<file path="src/rtl/phase_frame_sender.sv">
// phase_frame_sender
// Takes one complete frame of per-channel phases and PWM enables in a single
// ready/valid handshake. It then plays the frame out on the phase bus as one
// addressed 32-bit word per channel, starting at address 0. An optional run of
// idle cycles can separate consecutive words.
module phase_frame_sender #(
  parameter int NUM_CHANNELS = 4,
  parameter int GAP_CYCLES   = 0
) (
  input  logic                         clk,
  input  logic                         rst,
  input  logic                         frame_valid,
  output logic                         frame_ready,
  input  logic [NUM_CHANNELS-1:0][7:0] frame_phases,
  input  logic [NUM_CHANNELS-1:0]      frame_pwm_en,
  output logic                         phase_parse_en,
  output logic [31:0]                  phase_data,
  output logic                         busy,
  output logic                         frame_done
);

  // The latched frame is padded to a power-of-two depth. This lets the word
  // index address it with exactly IDX_W bits for every channel count.
  localparam int IDX_W = (NUM_CHANNELS > 1) ? $clog2(NUM_CHANNELS) : 1;
  localparam int DEPTH = 1 << IDX_W;
  localparam int PH_W  = DEPTH * 8;
  localparam int GAP_W = (GAP_CYCLES > 1) ? $clog2(GAP_CYCLES) : 1;
  localparam logic [IDX_W-1:0] LAST_IDX = IDX_W'(NUM_CHANNELS - 1);
  localparam logic [GAP_W-1:0] GAP_INIT = GAP_W'((GAP_CYCLES > 0) ? GAP_CYCLES - 1 : 0);

  generate
    if (NUM_CHANNELS < 1 || NUM_CHANNELS > 256) begin : g_bad_channels
      $error("phase_frame_sender: NUM_CHANNELS must be within 1..256");
    end
    if (GAP_CYCLES < 0) begin : g_bad_gap
      $error("phase_frame_sender: GAP_CYCLES must not be negative");
    end
  endgenerate

  typedef enum logic [1:0] {
    ST_IDLE = 2'd0,
    ST_SEND = 2'd1,
    ST_GAP  = 2'd2,
    ST_DONE = 2'd3
  } state_t;

  state_t                  state_r;
  logic [IDX_W-1:0]        idx_r;
  logic [GAP_W-1:0]        gap_cnt_r;
  logic [DEPTH-1:0][7:0]   phases_r;
  logic [DEPTH-1:0]        pwm_en_r;
  logic [IDX_W-1:0]        next_idx_s;
  logic [31:0]             next_word_s;

  // Bus word layout: {8'h00, 7'b0, pwm_en, address, phase}.
  function automatic logic [31:0] make_word(input logic       en,
                                            input logic [7:0] addr,
                                            input logic [7:0] phase);
    return {8'h00, 7'h00, en, addr, phase};
  endfunction

  // Index of the following channel and its word, taken from the latched frame.
  always_comb begin
    next_idx_s  = idx_r + IDX_W'(1);
    next_word_s = make_word(pwm_en_r[next_idx_s], 8'(next_idx_s), phases_r[next_idx_s]);
  end

  // Frame sequencer: accept a frame, stream its words with optional gaps, then pulse done.
  always_ff @(posedge clk or posedge rst) begin
    if (rst) begin
      state_r        <= ST_IDLE;
      idx_r          <= '0;
      gap_cnt_r      <= '0;
      phases_r       <= '0;
      pwm_en_r       <= '0;
      frame_ready    <= 1'b1;
      busy           <= 1'b0;
      phase_parse_en <= 1'b0;
      phase_data     <= 32'h0000_0000;
      frame_done     <= 1'b0;
    end else begin
      case (state_r)
        ST_IDLE: begin
          if (frame_valid) begin
            phases_r       <= PH_W'(frame_phases);
            pwm_en_r       <= DEPTH'(frame_pwm_en);
            phase_data     <= make_word(frame_pwm_en[0], 8'h00, frame_phases[0]);
            phase_parse_en <= 1'b1;
            idx_r          <= '0;
            frame_ready    <= 1'b0;
            busy           <= 1'b1;
            state_r        <= ST_SEND;
          end else begin
            phase_parse_en <= 1'b0;
          end
        end
        ST_SEND: begin
          if (idx_r == LAST_IDX) begin
            phase_parse_en <= 1'b0;
            frame_done     <= 1'b1;
            state_r        <= ST_DONE;
          end else if (GAP_CYCLES == 0) begin
            idx_r      <= next_idx_s;
            phase_data <= next_word_s;
          end else begin
            phase_parse_en <= 1'b0;
            gap_cnt_r      <= GAP_INIT;
            state_r        <= ST_GAP;
          end
        end
        ST_GAP: begin
          if (gap_cnt_r == '0) begin
            idx_r          <= next_idx_s;
            phase_data     <= next_word_s;
            phase_parse_en <= 1'b1;
            state_r        <= ST_SEND;
          end else begin
            gap_cnt_r <= gap_cnt_r - GAP_W'(1);
          end
        end
        ST_DONE: begin
          frame_done  <= 1'b0;
          frame_ready <= 1'b1;
          busy        <= 1'b0;
          state_r     <= ST_IDLE;
        end
        default: begin
          state_r        <= ST_IDLE;
          frame_ready    <= 1'b1;
          busy           <= 1'b0;
          phase_parse_en <= 1'b0;
          frame_done     <= 1'b0;
        end
      endcase
    end
  end

endmodule

</file>
<file path="config.mk">
export PLATFORM = asap7
export DESIGN_NAME = phase_frame_sender
export DESIGN_NICKNAME = d
export VERILOG_FILES = /design/src/rtl/phase_frame_sender.sv
export SDC_FILE = /design/constraint.sdc
export NUM_CORES = 1
export LEC_CHECK = 0
export ABC_AREA = 1
export BUFFER_PORTS_ARGS = -buffer_cell BUFx2_ASAP7_75t_R
export CORE_MARGIN = 1
export CORE_UTILIZATION = 40
export CORNER = WC
export CTS_BUF_LIST = BUFx16f_ASAP7_75t_R
export DETAILED_ROUTE_END_ITERATION = 6
export PLACE_DENSITY = 0.65
export SYNTH_ARGS = -nofsm -noshare
export SYNTH_HDL_FRONTEND = slang
export SYNTH_SLANG_ARGS = --single-unit
</file>
<file path="constraint.sdc">
# times in ps, capacitances in fF
create_clock -name clk -period 470 [get_ports clk]
set_clock_uncertainty 15 [all_clocks]
set_input_delay 141 -clock clk [delete_from_list [all_inputs] [get_ports clk]]
set_output_delay 141 -clock clk [all_outputs]
set_load 1 [all_outputs]
</file>
* After elaboration in Yosys (flattened, before gate mapping) *
Cells that the tools add are included.

cells by class
  $add $sub $neg = 2
  magnitude comparators = 1
  equal/unequal tests = 8
  multiplexer cells = 27
  reductions and logical operators = 10

operator list
  operator                                                               number
  32-bit two-way mux                                                     3
  32-bit case mux with 3 select lines                                    1
  8-bit binary-select mux with 2-bit select                              1
  2-bit two-way mux                                                      6
  1-bit two-way mux                                                      8
  8-bit two-way mux                                                      1
  2-bit inequality test (second input constant)                          4
  2-bit case mux with 4 select lines                                     1
  2-bit == test (second input constant)                                  3
  1-bit case mux with 2 select lines                                     3
  2-bit case mux with 3 select lines                                     1
  2-bit AND reduction                                                    3
  3-bit AND reduction                                                    2
  4-bit AND reduction                                                    1
  2-bit nonzero test                                                     2
  2-bit by 3-bit < comparator with 1-bit output (second input constant)  1
  1-bit case mux with 3 select lines                                     1
  3-bit nonzero test                                                     1
  2-bit by 1-bit adder with 2-bit output (second input constant)         1
  1-bit binary-select mux with 2-bit select                              1
  2-bit by 1-bit == test with 1-bit output (second input constant)       1
  2-bit logical NOT                                                      1
  1-bit subtractor (second input constant)                               1

storage, ports and cells
  register bits = 77
  input bits = 39
  output and inout port bits = 36
  word-level logic and storage cells = 61

* Depth between registers and ports, before layout *
  depth after elaboration = 5
  depth in mapped cells = 8
  gate-level depth less buffers = 6

* Least setup slack after synthesis *
Ideal clock, no wire load.

  path type = register to output
  start = register, netlist name idx_r[0]
  end = output phase_data[8]
  data arrival time = 191.9 ps
  data required time = 314.0 ps
  slack = 122.1 ps
  stages on the path, launching flop included = 4
  path buffers = 2
  path through = DFFASRHQNx1 > BUFx3 > INVx1 > BUFx3

RTL lines
  what           RTL line  text
  end, declared  17        output logic [31:0] phase_data,

==> summary.txt <==
Largest net degree at the start of global routing = 35
Synthesized area = 44.1 sq um
GP Congestion = 0.508
DR vias = 2833
DR WL M3 = 369 um
Worst path required time = 314 ps
PortBufs = 53
Die area = 156 sq um
Final wirelength = 800 um
Number of synthesized register bits = 53
Worst-Skew Late Latency = 58 ps
Starting DRT DRC Count = 46
Final TNS setup = 0 ps
Maxcap violations = 0
Compound-Gate Fraction of Synth Area = 18.8%
Worst slew margin = 61.6%
Seq/Total Area, Yosys = 45.5%
Num CTS Buffers = 5
Die height = 12.5 um
Total track usage = 6.56%
Status = finished, final reports clean
Share of layout cells above drive strength 1 = 21.6%
Cell accounting for the most synthesized area = DFFASRHQNx1
Max clock buf depth = 2
Clk sink count = 53
XOR/XNOR Fraction of Synth Area = 1.09%
Max IR drop VDD = 4.16 mV
RSZ-0062 raised after global routing = no
Crit path kind = reg2out
Htree depth = 2
First-pass GRT wire length = 1300 um
Setup crit start = idx_r[0]$_DFFE_PP0P_
Mean routed wirelength per cell = 1.59 um
Hold_buf cts = 0
# DRC = 0
Mean Syn Cell Area = 0.138 sq um
DR vias/cell = 5.64
DRT antenna net count = 0
Inserted Diodes = 0
Leak = 450 nW
Total global routing overflow = 0
Post-layout min period = 437 ps
Final Max Slew Viols = 0
Clock-pin slew on the worst setup and hold paths = 18 ps
Simple-gate share of the synthesized area = 19.8%
WP data arrival = 281 ps
Critical Path Max Stage Delay = 135 ps
Placed insts = 494
CP max FO = 6
Post-CTS Setup Inserts = 0
Fill cell total of the finished layout = 608
Crit end category = output pin
Slowest CP cell = DFFASRHQNx1
Syn Inst Count = 319
Number of global-route vias before repair = 2707
Hold wc startpoint = frame_ready$_DFFE_PP1P_
Die width = 12.5 um
Area share of fa/ha/maj cells after synthesis = 0%
Final hold violations = 0
Slew of the pin with the lowest slew margin = 123 ps
R2r startpoint = state_r[1]$_DFFE_PP0P_
Synth cell types = 28
Finished Layout Cells = 502
DR WL M4 = 68 um
HPWL Detailed = 609 um
CP Launch Type = flip-flop
Drt first pass iters = 3
Warning count from the yosys run = 1
Crit-path cells = INVx2 > BUFx2
Tcrit/Tclk final = 93.1%
Synth area leaders = DFFASRHQNx1 (46%), NOR2x1 (12%), AO21x1 (8.1%)
Largest family of logic cells by synthesized area = simple AND/OR/NAND/NOR gates
Area delta synth->final = 18.6%
Root Buffer = BUFx16f
Final Net Count = 464
DRT M2 WL = 319 um
Hold Crit Class = reg2reg
Placement Rows = 38
Setup violators final = 0
IO Pins = 75
Total core area = 107 sq um
Power density over the cells = 13000 nW/um^2
FMAX = 2290 MHz
Initial core utilization = 41.1%
CTS tree = built
CTS resizes = 0
Synth top area share = 45.5%
[through the flow]
stage / utilization, % / hold slack (ps) / total power (W) / worst slack, ps / cell area (sq um)
final: 48.7 / 69.3 / 0.000681 / 32.6 / 52.4
after global placement: 46.9 / 69.3 / 0.000577 / 34.0 / 50.4
after global routing: 48.7 / 73.2 / 0.000711 / 22.5 / 52.4
after CTS: 48.7 / 70.0 / 0.000685 / 6.16 / 52.3
after detailed placement: 46.9 / 69.8 / 0.000580 / 24.3 / 50.4
after floorplan: - / 64.8 / 0.000555 / 122 / 47.3
[critical path, delay by kind of cell (launching register included)]
| kind | cells | cell delay (ps) |
|---|---|---|
| flip-flops | 1 | 135 |
| buffers and inverters | 2 | 88 |
[final cells by class]
class / instances / area (sq um) / share of cell area, %
Tap cell: 76 / 2.22 / 4.23
Multi-Input combinational cell: 177 / 17.5 / 33.4
Inverter: 48 / 2.22 / 4.23
Timing Repair Buffer: 66 / 5.16 / 9.86
Tie cell: 74 / 3.24 / 6.18
Clock inverter: 3 / 0.321 / 0.613
Sequential cell: 53 / 20.1 / 38.4
Clock buffer: 5 / 1.60 / 3.06
[power by group]
part | switching (W) | internal, W
sequential | 0.0000419 | 0.000186
clock | 0.0000429 | 0.0000610
combinational | 0.000198 | 0.000151
total | 0.000283 | 0.000398
[cells in the mapped netlist, drive strengths merged]
library cell  number
NOR2              63
DFFASRHQN         53
INV               48
AO21              41
BUF               39
AOI21             24
NAND2             23
AOI22              8
OAI21              5
AND2               4
AND3               2
XOR2               2
NAND3              1
NOR3               1
OAI22              1
OR2                1
TIEHI              1
TIELO              1
XNOR2              1
[state kept, by name, indices dropped and copies added (netlist names)]
| register | flops |
|---|---|
| phase_data | 10 |
| phases_r | 32 |
| idx_r | 1 |
| state_r | 2 |
| frame_ready | 1 |
| phase_parse_en | 1 |
| busy | 1 |
| pwm_en_r | 4 |
| frame_done | 1 |
[layout by cell type (no fill, tap or decap), drive strengths merged, types with 4 or more instances in the layout]
master / Yosys / final
AND2: 4 / 4
TIEHI: 1 / 53
OAI21: 5 / 5
BUF: 39 / 71
NOR2: 63 / 63
AOI21: 24 / 24
AOI22: 8 / 8
AO21: 41 / 41
INV: 48 / 51
TIELO: 1 / 21
NAND2: 23 / 23
DFFASRHQN: 53 / 53
[cells by family after synthesis]
kind of cell	after synthesis
other	2
AO/OA/AOI/OAI	79
XOR/XNOR	3
buffers and inverters	87
AND/OR/NAND/NOR	95
flip-flops	53
[per-layer routing]
metal  vias to the layer above  part of all wire [%]  GRT usage [%]
M5                           0                   5.4           2.21
M4                          44                   8.5           2.19
M3                         139                    46           12.5
M7                           -                     0              0
M6                           0                     0              0
M1                        1097                     -              -
M2                        1553                    40           15.4
[final timing paths]
path / end / slack [ps] / depth (start not counted)
max in group asynchronous: phase_data[9]$_DFFE_PP0P_ / 221 / 3
min: frame_ready$_DFFE_PP1P_ / 69 / 1
max: phase_data[8] / 33 / 2
min reg2reg: frame_ready$_DFFE_PP1P_ / 69 / 1
max reg2reg: phase_data[0]$_DFFE_PP0P_ / 47 / 6
min in group asynchronous: phases_r[12]$_DFFE_PP0P_ / 90 / 2
Note: power is estimated with default switching activity, not from simulation.
